### config.mk
export PLATFORM = asap7
export DESIGN_NAME = fir_frame_ctrl
export DESIGN_NICKNAME = d
export VERILOG_FILES = /design/src/rtl/fir_ctrl_pkg.sv /design/src/rtl/fir_vld_delay.sv /design/src/rtl/fir_frame_ctrl.sv
export SDC_FILE = /design/constraint.sdc
export NUM_CORES = 1
export LEC_CHECK = 0
export ABC_CLOCK_PERIOD_IN_PS = 550
export BUFFER_PORTS_ARGS = -buffer_cell BUFx2_ASAP7_75t_R
export CORE_AREA = 1 1 15.5 15.7
export CORNER = BC
export CTS_CLUSTER_SIZE = 8
export DETAILED_ROUTE_END_ITERATION = 10
export DIE_AREA = 0 0 16.5 16.7
export MAX_ROUTING_LAYER = M5
export SETUP_SLACK_MARGIN = 2.0
export SLEW_MARGIN = 0
export SYNTH_ARGS = -nofsm -noshare
export SYNTH_HDL_FRONTEND = slang
export SYNTH_SLANG_ARGS = --single-unit
### constraint.sdc
# times in ps, capacitances in fF
create_clock -name clk -period 550 [get_ports clk]
set_input_delay 27.5 -clock clk [delete_from_list [all_inputs] [get_ports clk]]
set_output_delay 27.5 -clock clk [all_outputs]
set_load 10 [all_outputs]
### src/rtl/fir_ctrl_pkg.sv
`default_nettype none
//==============================================================================
// Module  : fir_ctrl_pkg
// Purpose : State encoding and default widths shared by the FIR frame controller.
// Rev     : 1.0  initial release
//==============================================================================
package fir_ctrl_pkg;

   localparam int unsigned c_DEF_ADDR_W = 8;
   localparam int unsigned c_DEF_COEF_W = 14;
   localparam int unsigned c_DEF_N_TAPS = 6;

   typedef logic [2:0] fir_state_t;

   localparam fir_state_t c_ST_IDLE  = 3'd0;
   localparam fir_state_t c_ST_CLEAR = 3'd1;
   localparam fir_state_t c_ST_RUN   = 3'd2;
   localparam fir_state_t c_ST_DRAIN = 3'd3;
   localparam fir_state_t c_ST_DONE  = 3'd4;

endpackage
`default_nettype wire

### src/rtl/fir_vld_delay.sv
`default_nettype none
//==============================================================================
// Module  : fir_vld_delay
// Purpose : Reset-cleared 1-bit valid delay line with an in-flight flag.
// Rev     : 1.0  initial release
//==============================================================================
module fir_vld_delay
   import fir_ctrl_pkg::*;
#(
   parameter int unsigned DEPTH = 1
) (
   input  logic clk,
   input  logic rst,
   input  logic i_vld,
   output logic o_vld,
   output logic o_pend
);

   // o_pend flags valids still queued behind the output stage
   generate
      if (DEPTH == 0) begin : g_wire
         logic w_unused;
         assign w_unused = clk ^ rst;
         assign o_vld    = i_vld;
         assign o_pend   = 1'b0;
      end else if (DEPTH == 1) begin : g_one
         logic r_pipe;
         always_ff @(posedge clk) begin
            if (rst) r_pipe <= 1'b0;
            else     r_pipe <= i_vld;
         end
         assign o_vld  = r_pipe;
         assign o_pend = 1'b0;
      end else begin : g_shift
         logic [DEPTH-1:0] r_pipe;
         always_ff @(posedge clk) begin
            if (rst) r_pipe <= '0;
            else     r_pipe <= {r_pipe[DEPTH-2:0], i_vld};
         end
         assign o_vld  = r_pipe[DEPTH-1];
         assign o_pend = |r_pipe[DEPTH-2:0];
      end
   endgenerate

endmodule
`default_nettype wire

### src/rtl/fir_frame_ctrl.sv
`default_nettype none
//==============================================================================
// Module  : fir_frame_ctrl
// Purpose : Frame sequencer for the 6-tap FIR: coef latch, read/write addressing.
// Rev     : 1.0  initial release
//==============================================================================
module fir_frame_ctrl
   import fir_ctrl_pkg::*;
#(
   parameter int unsigned ADDR_W     = c_DEF_ADDR_W,
   parameter int unsigned N_SAMPLES  = 256,
   parameter int unsigned N_TAPS     = c_DEF_N_TAPS,
   parameter int unsigned COEF_W     = c_DEF_COEF_W,
   parameter int unsigned MEM_RD_LAT = 1,
   parameter int unsigned FILT_LAT   = 2
) (
   input  logic                       clk,
   input  logic                       reset,
   input  logic                       start,
   input  logic                       hold,
   input  logic [N_TAPS*COEF_W-1:0]   coef_in,
   output logic [N_TAPS*COEF_W-1:0]   coef_out,
   output logic                       filt_clr,
   output logic                       in_rd_en,
   output logic [ADDR_W-1:0]          in_addr,
   output logic                       filt_vld,
   output logic                       out_wr_en,
   output logic [ADDR_W-1:0]          out_addr,
   output logic                       busy,
   output logic                       done
);

   localparam logic [ADDR_W-1:0] c_LAST = ADDR_W'(N_SAMPLES - 1);

   fir_state_t                 r_state;
   fir_state_t                 w_state_nxt;
   logic [ADDR_W-1:0]          r_rd_cnt;
   logic [ADDR_W-1:0]          r_wr_cnt;
   logic [N_TAPS*COEF_W-1:0]   r_coef;
   logic                       w_rd_en;
   logic                       w_filt_vld;
   logic                       w_wr_en;
   logic                       w_mem_pend;
   logic                       w_filt_pend;
   logic                       w_last_rd;
   logic                       w_pipe_empty;

   assign w_rd_en   = (r_state == c_ST_RUN) && !hold;
   assign w_last_rd = w_rd_en && (r_rd_cnt == c_LAST);

   // True on the cycle the final write leaves the pipe: nothing queued behind it
   assign w_pipe_empty = !w_mem_pend && !w_filt_pend && !((FILT_LAT != 0) && w_filt_vld);

   fir_vld_delay #(.DEPTH(MEM_RD_LAT)) u_rd_pipe (
      .clk    (clk),
      .rst    (reset),
      .i_vld  (w_rd_en),
      .o_vld  (w_filt_vld),
      .o_pend (w_mem_pend)
   );

   fir_vld_delay #(.DEPTH(FILT_LAT)) u_filt_pipe (
      .clk    (clk),
      .rst    (reset),
      .i_vld  (w_filt_vld),
      .o_vld  (w_wr_en),
      .o_pend (w_filt_pend)
   );

   always_comb begin
      w_state_nxt = r_state;
      case (r_state)
         c_ST_IDLE:  if (start) w_state_nxt = c_ST_CLEAR;
         c_ST_CLEAR: w_state_nxt = c_ST_RUN;
         c_ST_RUN:   if (w_last_rd) w_state_nxt = c_ST_DRAIN;
         c_ST_DRAIN: if (w_pipe_empty) w_state_nxt = c_ST_DONE;
         c_ST_DONE:  w_state_nxt = c_ST_IDLE;
         default:    w_state_nxt = c_ST_IDLE;
      endcase
   end

   always_ff @(posedge clk) begin
      if (reset) begin
         r_state  <= c_ST_IDLE;
         r_rd_cnt <= '0;
         r_wr_cnt <= '0;
         r_coef   <= '0;
      end else begin
         r_state <= w_state_nxt;
         if (r_state == c_ST_CLEAR) begin
            r_coef   <= coef_in;
            r_rd_cnt <= '0;
            r_wr_cnt <= '0;
         end else begin
            if (w_rd_en) r_rd_cnt <= r_rd_cnt + ADDR_W'(1);
            if (w_wr_en) r_wr_cnt <= r_wr_cnt + ADDR_W'(1);
         end
      end
   end

   assign coef_out  = r_coef;
   assign filt_clr  = (r_state == c_ST_CLEAR);
   assign in_rd_en  = w_rd_en;
   assign in_addr   = r_rd_cnt;
   assign filt_vld  = w_filt_vld;
   assign out_wr_en = w_wr_en;
   assign out_addr  = r_wr_cnt;
   assign busy      = (r_state != c_ST_IDLE);
   assign done      = (r_state == c_ST_DONE);

endmodule
`default_nettype wire
==> results of run 1 <==
[through the flow]
stage          area (µm²)   util  instances  power [mW]  hold slack (ps)
2_1_floorplan        61.8      -        477       0.689             22.7
6_report             79.1  0.375        770       0.931             6.79
5_1_grt              79.1  0.375        770       0.959             2.78
3_5_place_dp         76.7  0.364        752       0.761             39.3
4_1_cts              79.1  0.375        770       0.937             3.62
3_3_place_gp         76.7  0.364        752       0.760             39.3
[flip-flops by register name, summed over array words and instances (netlist names)]
register                    flops
r_state                         3
coef_out                       84
in_addr                         8
u_filt_pipe.g_shift.r_pipe      2
out_addr                        8
u_rd_pipe.o_vld                 1
[where the power goes]
part,internal (mW),leakage (nW),switching (mW)
logic,0.130,32.8,0.242
clock network,0.0759,1.64,0.106
registers,0.364,17.3,0.0145
total,0.569,51.8,0.362
[worst paths after layout]
path	from	end	slack (ps)	cells after the start
worst min register to register	u_filt_pipe.g_shift.r_pipe[0]$_SDFF_PP0_	u_filt_pipe.g_shift.r_pipe[1]$_SDFF_PP0_	39	1
worst min-delay path	start	r_state[0]$_SDFFE_PP0P_	7	3
worst max-delay path	r_state[1]$_SDFFE_PP0P_	filt_clr	258	4
worst max register to register	r_state[1]$_SDFFE_PP0P_	coef_out[14]$_SDFFE_PP0P_	271	4
[cells in the mapped netlist]
library cell	count
OR5x1	5
XNOR2x2	4
DFFHQNx1	106
OR3x1	6
XOR2x2	1
AND4x1	1
INVx2	2
OR4x1	3
AND2x2	6
AND5x1	1
NOR2x1	4
BUFx6f	5
BUFx3	2
OA211x2	85
AND3x1	14
OR3x2	1
INVx1	107
OAI21x1	2
AO21x1	2
BUFx2	21
OR2x2	88
NAND2x1	11
[cells by family after synthesis]
kind of cell,synth area share
flip-flops,0.500
AND/OR/NAND/NOR,0.202
XOR/XNOR,0.0130
AO/OA/AOI/OAI,0.167
buffers and inverters,0.117
[routing by layer]
| metal | part of all wire | up-vias | track usage |
|---|---|---|---|
| M2 | 0.41 | 2371 | 0.141 |
| M4 | 0.13 | 106 | 0.0277 |
| M3 | 0.41 | 336 | 0.0999 |
| M5 | 0.058 | 0 | 0.0280 |
| M6 | 0 | 0 | - |
| M1 | - | 1878 | - |
| M7 | 0 | - | - |
[final cells by class]
cell class | count | area (µm²)
clock inverters | 5 | 0.729
repair buffers | 197 | 14.4
clock buffers | 11 | 1.47
fillers | 1023 | 132
multi-input cells | 234 | 23.6
well taps | 108 | 3.15
flip-flops and latches | 106 | 30.9
inverters | 109 | 4.80
[worst max-delay path: stages (launching register included)]
cell and delay, ps:
DFFHQNx1 56, INVx2 14, OR3x2 28, INVx2 47, BUFx2 47
[what timing repair did]
action                                  4_1_cts  5_1_grt
endpoints found under the setup margin        0        0
hold buffers                                  2        0
setup buffers                                 0        0
resized for setup                             0        0
endpoints found under the hold margin         3        0
==> metrics, run 1 <==
gr ovfl total=0; warnings from Yosys=1; Synth top area share=0.500; core box area=~210 µm²; worst vdd ir=2.06 mV; Die Y=approximately 17 µm; Final period util=0.531; die width=around 17 µm; layout overhead on the synthesized area=28.0%; actual slew at the worst max-slew pin=just over 300 ps; DIE AREA=276 µm²; Max Freq=about 3400 MHz; DRC Markers=0; CTS tree=done; Layout Skew=4.18 ps; WL/cell=1.78 µm; RSZ-0062 raised after global routing=false; clock-pin slew on the worst setup and hold paths=about 23 ps; first-pass GRT wire length=roughly 2.2 mm; FF+latch count, synth=~110; Synth Net Count=565; Starting Density=0.293; GPL Wtd Cong=slightly below 0.6; clk buf depth=2; Antenna Nets Post-Route=0; router iterations before antenna repair=4; most frequent cells in the layout=195 x BUFx2, 107 x INVx1, 106 x DFFHQNx1; setup ws final=approximately 260 ps; main area contributors after synthesis=DFFHQNx1 50%, OA211x2 16%, OR2x2 12%; worst setup path class=register to primary output; Worst EP required=523 ps; Leakage=between 50 and 60 nW; Setup TNS=0 ps; Skew-Pair Late Insertion Delay=between 50 and 60 ps; hpwl dp=~1 mm; Pwr Density=between 10000 and 15000 nW/µm²; Worst setup EP type=primary output; Max-Slew Margin vs Limit=0.0543; crit path time final=slightly below 300 ps; WP data arrival=between 200 and 300 ps; largest net degree at the start of global routing=slightly below 90; num ports=194; Hold Crit Class=input pin to register; number of global-route vias before repair=4595; status=completed; most common cell after layout, fill and taps aside=BUFx2; Unique masters post-synth=22; Mapped Avg Cell Area=between 0.1 and 0.15 µm²; GRT Util Overall=0.0775; Mapped Area=between 60 and 70 µm²; fin nets=between 700 and 800; diodes inserted=0; Final Max Tran Viols=0; Place WS=~290 ps; WL final=1.37 mm; CTS sink count=106; Fin. Hold Viols=0; post-synthesis sequential area ratio=0.500; total CTS buffers=9; Site Rows=54; Vias/cell=6.09; via count=4691; M2 WL=between 500 and 600 µm; share of layout cells above drive strength 1=0.604; htree depth=3; # setup viols final=0; type of origin of the critical path=register; DR WL M4=~170 µm; maxcap violations=0; root buffer cell=BUFx4; M3 Wirelength=between 500 and 600 µm; Synth area leader=DFFHQNx1; initial DRC count=77; Mapped Cells=about 480; PortBufs=193; Max FO, Critical Path=between 80 and 90
Note: power is estimated with default switching activity, not from simulation.
==> inputs of run 2 (changes only) <==
--- a/config.mk
+++ b/config.mk
@@ -5,7 +5,7 @@
 export SDC_FILE = /design/constraint.sdc
 export NUM_CORES = 1
 export LEC_CHECK = 0
-export ABC_CLOCK_PERIOD_IN_PS = 550
+export ABC_CLOCK_PERIOD_IN_PS = 285
 export BUFFER_PORTS_ARGS = -buffer_cell BUFx2_ASAP7_75t_R
 export CORE_AREA = 1 1 15.5 15.7
 export CORNER = BC
==> constraint.sdc (replaced) <==
# times in ps, capacitances in fF
create_clock -name clk -period 285 [get_ports clk]
set_input_delay 14.25 -clock clk [delete_from_list [all_inputs] [get_ports clk]]
set_output_delay 14.25 -clock clk [all_outputs]
set_load 10 [all_outputs]
==> run 2 against run 1 <==
Net effect: first-iteration DRC count shrank 16%; design area up 8.7%; register-to-register slack worse by 200 ps; clock skew decreased by 0.64 ps; global-route usage increased by 0.75 points; critical path type unchanged; critical endpoint unchanged; largest cell class unchanged; largest power group is now combinational cells.
==> metrics, run 2 (synthesized netlist as in run 1, its figures left out) <==
PortBufs=193 (unchanged); number of global-route vias before repair=5123 (+11%); Die Y=16.7 µm (unchanged); worst vdd ir=3.49 mV (+70%); Worst Setup SP=r_state[1]$_SDFFE_PP0P_; total power=1.81 mW (+95%); DR WL M4=183 µm (+5.2%); Starting Density=0.293 (unchanged); GPL Wtd Cong=0.587 (+0.76%); via count=5136 (+9.5%); hpwl dp=1.06 mm (+5.5%); R2R setup slack=68 ps (-203 ps); Final period util=0.790; design area=85.9 µm² (+8.7%); RSZ-0062 raised after global routing=false; GRT Util Overall=0.0850 (+0.00748); total CTS buffers=9 (unchanged); CTS tree=done; most frequent cells in the layout=284 x BUFx2, 107 x INVx1, 106 x DFFHQNx1; diodes inserted=0 (unchanged); Placed Area=77.2 µm² (+0.68%); htree depth=3 (unchanged); M3 Wirelength=636 µm (+14%); Hold Crit Class=input pin to register; Worst Path Buf+Inv=3 (unchanged); fin util=0.407 (+0.0325); crit-path max cell delay=55 ps (-2 ps); layout overhead on the synthesized area=39.1%; Pwr Density=21100 nW/µm² (+79%); Cell Chain, Critical Path=INVx2 -> OR3x2 -> INVx2 -> BUFx2; Max FO, Critical Path=17 (-80%); Fin. Hold Viols=0 (unchanged); most used cell along the critical path=INVx2; initial DRC count=65 (-16%); crit path time final=225 ps; Setup TNS=0 ps (unchanged); critical path depth=4 (unchanged); slowest stage cell, crit path=DFFHQNx1; Final Max Tran Viols=0 (unchanged); DRC Markers=0 (unchanged); most common cell after layout, fill and taps aside=BUFx2; worst flop-to-flop path startpoint=r_state[1]$_SDFFE_PP0P_; clock-pin slew on the worst setup and hold paths=23 ps (about the same); max FFs per register=84 (unchanged); post-CTS setup buffer count=0 (unchanged); quantity of gates resized following cts=0 (unchanged); RR Endpoint=coef_out[27]$_SDFFE_PP0P_; Max-Slew Margin vs Limit=0.621 (+0.567); WL/cell=1.72 µm (-3.5%); Layout Skew=3.54 ps (-0.641 ps); setup ws final=59.8 ps (-198 ps); # hold bufs at CTS=90 (+88); first-pass GRT wire length=2.36 mm (+9.6%); Antenna Nets Post-Route=0 (unchanged); Vias/cell=5.94 (-2.4%); die width=16.5 µm (unchanged); M2 WL=578 µm (+4.0%); Worst EP required=271 ps (-252 ps); Skew-Pair Late Insertion Delay=50 ps (about the same); router iterations before antenna repair=4 (unchanged); reg2reg path depth=5 (+1); Max Freq=approximately 4400 MHz; type of origin of the critical path=register; core box area=211 µm² (unchanged); share of layout cells above drive strength 1=0.653 (+0.0492); status=completed; fin nets=839 (+13%); WP data arrival=211 ps (-54 ps); CP endpoint=filt_clr; # setup viols final=0 (unchanged); Crit path max-delay family=buffers and inverters; largest net degree at the start of global routing=46 (-47%); Site Rows=54 (unchanged); Place WS=77.1 ps (-209 ps); Leakage=56.0 nW (+8.2%); clk buf depth=2 (unchanged); root buffer cell=BUFx4; actual slew at the worst max-slew pin=121 ps (-181 ps); Worst setup EP type=primary output; maxcap violations=0 (unchanged); WL final=1.48 mm (+8.3%); DIE AREA=276 µm² (unchanged); gr ovfl total=0 (unchanged); worst setup path class=register to primary output; num ports=194 (unchanged); CTS sink count=106 (unchanged)
[run 2: cell types whose count changed in the layout (fill, tap and decap cells not counted), sizes merged]
cell / previous run / this run
BUF: 208 / 303
INV: 113 / 112
[run 2: tightest hold or removal path, cell delays in order]
cell and delay, ps:
BUFx2 11, BUFx2 12, OR3x1 19, AND4x1 12
[run 2: final cells by class]
class / instances / area, µm²
Clock buffer: 12 / 1.55
Clock inverter: 4 / 0.569
Fill cell: 988 / 125
Inverter: 109 / 4.80
Multi-Input combinational cell: 234 / 23.6
Sequential cell: 106 / 30.9
Tap cell: 108 / 3.15
Timing Repair Buffer: 291 / 21.3
[run 2: power by group]
group	switching [mW]	total, mW	leakage (nW)	internal [mW]
combinational	0.477	0.740	37.2	0.263
clock	0.198	0.344	1.55	0.146
sequential	0.0278	0.730	17.3	0.702
[run 2: through the flow]
| step | std cells | hold slack (ps) |
|---|---|---|
| final | 864 | 5.28 |
| after CTS | 864 | 2.63 |
| after global placement | 758 | 27.5 |
| after detailed placement | 758 | 27.9 |
| after floorplan | 477 | 9.46 |
| after global routing | 864 | 2.87 |
[run 2: how the worst min path moves through the flow]
stage / from / to / slack, ps / depth (start not counted)
floorplan: reset / u_filt_pipe.g_shift.r_pipe[0]$_SDFF_PP0_ / 9 / 1
global placement: reset / u_filt_pipe.g_shift.r_pipe[0]$_SDFF_PP0_ / 27 / 2
detailed placement: reset / u_filt_pipe.g_shift.r_pipe[1]$_SDFF_PP0_ / 28 / 2
CTS: start / r_state[0]$_SDFFE_PP0P_ / 3 / 4
global route: start / r_state[0]$_SDFFE_PP0P_ / 3 / 4
finish: start / r_state[0]$_SDFFE_PP0P_ / 5 / 4
[run 2: per-layer routing]
metal  track usage  vias up  share of wire
M1               -     2066              -
M2           0.145     2631           0.39
M3           0.119      341           0.43
M4          0.0307       98           0.12
M5          0.0284        0          0.056
M6               -        0              0
M7               -        -              0
==> inputs of run 3 (changes only) <==
--- a/config.mk
+++ b/config.mk
@@ -5,13 +5,14 @@
 export SDC_FILE = /design/constraint.sdc
 export NUM_CORES = 1
 export LEC_CHECK = 0
-export ABC_CLOCK_PERIOD_IN_PS = 285
+export ABC_AREA = 1
+export ABC_CLOCK_PERIOD_IN_PS = 210
 export BUFFER_PORTS_ARGS = -buffer_cell BUFx2_ASAP7_75t_R
-export CORE_AREA = 1 1 15.5 15.7
+export CORE_AREA = 1 1 15.8 16
 export CORNER = BC
 export CTS_CLUSTER_SIZE = 8
 export DETAILED_ROUTE_END_ITERATION = 10
-export DIE_AREA = 0 0 16.5 16.7
+export DIE_AREA = 0 0 16.8 17
 export MAX_ROUTING_LAYER = M5
 export SETUP_SLACK_MARGIN = 2.0
 export SLEW_MARGIN = 0
==> constraint.sdc (replaced) <==
# times in ps, capacitances in fF
create_clock -name clk -period 210 [get_ports clk]
set_input_delay 10.5 -clock clk [delete_from_list [all_inputs] [get_ports clk]]
set_output_delay 10.5 -clock clk [all_outputs]
set_load 10 [all_outputs]
==> run 3 against run 2 <==
Net effect: the run now ends with negative setup slack unresolved; worst setup slack worse by 68 ps; worst hold slack gained 1.0 ps; total power up 90%; clock-buffer cell count up 1; utilization is 6.3 points higher.
==> metrics, run 3 <==
Max Freq=4590 MHz; Unique masters post-synth=24 (+9.1%); WL/cell=1.63 µm (-4.7%); max FFs per register=84 (unchanged); diodes inserted=0 (unchanged); CTS tree=done; Top FF cell, synth=DFFHQNx1; largest family of logic cells by synthesized area=compound AO/OA/AOI/OAI gates; area occupied by multi-input gates=26.0 µm² (+10%); most common cell after layout, fill and taps aside=BUFx2; core box area=219 µm² (+3.8%); # setup viols final=1 (+1); CTS sink count=106 (unchanged); Pwr Density=33400 nW/µm² (+58%); final hold slack=6.29 ps (+1.00 ps); router iterations before antenna repair=4 (unchanged); Vias/cell=5.61 (-5.6%); Die Y=17 µm (+1.8%); fin util=0.470 (+0.0630); clk buf depth=2 (unchanged); PortBufs=193 (unchanged); Synth Net Count=594 (+5.1%); Site Rows=55 (+1.9%); root buffer cell=BUFx4; setup ws final=-7.88 ps (-67.6 ps); Synth top area share=0.479 (-0.0212); Final Max Tran Viols=0 (unchanged); R2R setup slack=10 ps (-58 ps); failing checks=negative setup slack; Synth area leader=DFFHQNx1; FFs w/ async S/R, synth=0 (unchanged); main area contributors after synthesis=DFFHQNx1 48%, OA21x2 28%, INVx1 7.5%; worst vdd ir=7.80 mV (+120%); die width=16.8 µm (+1.8%); actual slew at the worst max-slew pin=103 ps (-18.6 ps); hpwl dp=1.12 mm (+5.6%); Max-Slew Margin vs Limit=0.680 (+0.0582); status=finished with violations; filler instances=1090 (+10%); final std cells w/o fill=1066 (+23%); dpl cells=789 (+4.1%); maxcap violations=0 (unchanged); htree depth=3 (unchanged); Mapped Avg Cell Area=0.127 µm² (-1.6%); Compound-Gate Fraction of Synth Area=0.305 (+0.138); Starting Density=0.295 (+0.00187); RSZ-0062 raised after global routing=true; Hold Crit Class=input pin to register; Leakage=64.8 nW (+16%); type of origin of the critical path=register; Commonest cells post-synth=174 x OA21x2, 111 x INVx1, 106 x DFFHQNx1; GPL Wtd Cong=0.564 (-3.8%); initial DRC count=50 (-23%); simple-gate area share of the yosys netlist=0.0959 (-0.106); Skew-Pair Late Insertion Delay=52 ps (+2 ps); Mapped Area=64.5 µm² (+4.4%); DRC Markers=0 (unchanged); number of global-route vias before repair=5481 (+7.0%); worst setup path class=register to primary output; most common cell in the netlist=OA21x2; Place WS=19.1 ps (-58.0 ps); num ports=194 (unchanged); DIE AREA=286 µm² (+3.6%); XOR/XNOR share of the synthesized area=0.00249 (-0.0105); WP data arrival=207 ps (-4 ps); post-synthesis sequential area ratio=0.479 (-0.0212); register area=30.9 µm² (about the same); Worst setup EP type=primary output; largest net degree at the start of global routing=46 (unchanged); Fin. Hold Viols=0 (unchanged); Mapped Cells=506 (+6.1%); GRT Util Overall=0.0892 (+0.00423); clock-pin slew on the worst setup and hold paths=27 ps (+4 ps); Layout Skew=4.51 ps (+0.967 ps); FF+latch count, synth=106 (unchanged); Worst EP required=200 ps (-71 ps); Antenna Nets Post-Route=0 (unchanged); layout overhead on the synthesized area=59.6%; via count=5984 (+17%); fin nets=1039 (+24%); Adder-Cell Fraction of Synth Area=0 (unchanged); crit path time final=around 220 ps; share of layout cells above drive strength 1=0.706 (+0.0526); warnings from Yosys=1 (unchanged); most frequent cells in the layout=450 x BUFx2, 174 x OA21x2, 111 x INVx1; total CTS buffers=9 (unchanged); gr ovfl total=0 (unchanged); Final period util=1.04; total power=3.44 mW (+90%); Max FO, Critical Path=45 (+28); first-pass GRT wire length=2.52 mm (+6.9%); WL final=1.74 mm (+18%)
run 3: cell type report:
cell class / count / area share
clock buffers: 13 / 0.0228
clock inverters: 3 / 0.00538
inverters: 116 / 0.0501
multi-input cells: 253 / 0.253
flip-flops and latches: 106 / 0.300
well taps: 110 / 0.0312
repair buffers: 465 / 0.337
run 3: cell families after synthesis:
group           Yosys count
compound gates          192
buf+inv                 147
flops                   106
simple gates             60
xor+xnor                  1
run 3: worst max-delay path, stage by stage (launching register included):
cell	delay, ps
DFFHQNx2	54
AND3x4	25
BUFx12f	14
BUFx12f	31
run 3: what timing repair did:
action                                  4_1_cts  5_1_grt
hold buffers                                162       97
hold endpoints to repair                     94       39
gates cloned                                  0        0
setup buffers                                 2        0
resized for setup                             3        6
pin swaps                                     1        0
endpoints found under the setup margin        1       22
run 3: per-stage QoR:
step | TNS [ps] | cell area (µm²)
finish | -7.88 | 103
global route | 0 | 103
CTS | 0 | 95.6
detailed placement | 0 | 80.6
global placement | 0 | 80.6
floorplan | 0 | 64.5
run 3: where the power goes:
| part | switching [mW] | internal (mW) | total [mW] |
|---|---|---|---|
| Combinational | 1.02 | 0.716 | 1.74 |
| Sequential | 0.0500 | 1.04 | 1.09 |
| Clock | 0.287 | 0.318 | 0.606 |
| Total | 1.36 | 2.08 | 3.44 |
run 3: path summary, 6_finish.rpt:
kind                                                  from                                       end  cells past startpoint
worst min register to register  u_rd_pipe.o_vld$_SDFF_PP0_  u_filt_pipe.g_shift.r_pipe[0]$_SDFF_PP0_                      1
worst max register to register     r_state[1]$_SDFFE_PP0P_                  coef_out[7]$_SDFFE_PP0P_                      6
worst min-delay path                           coef_in[73]                 coef_out[73]$_SDFFE_PP0P_                      5
worst max-delay path               r_state[1]$_SDFFE_PP0P_                                  filt_clr                      3
run 3: routing by layer:
| metal | routed length, µm | track usage |
|---|---|---|
| M6 | 0 | - |
| M5 | 99 | 0.0322 |
| M2 | 666 | 0.144 |
| M4 | 169 | 0.0311 |
| M7 | 0 | - |
| M3 | 807 | 0.130 |
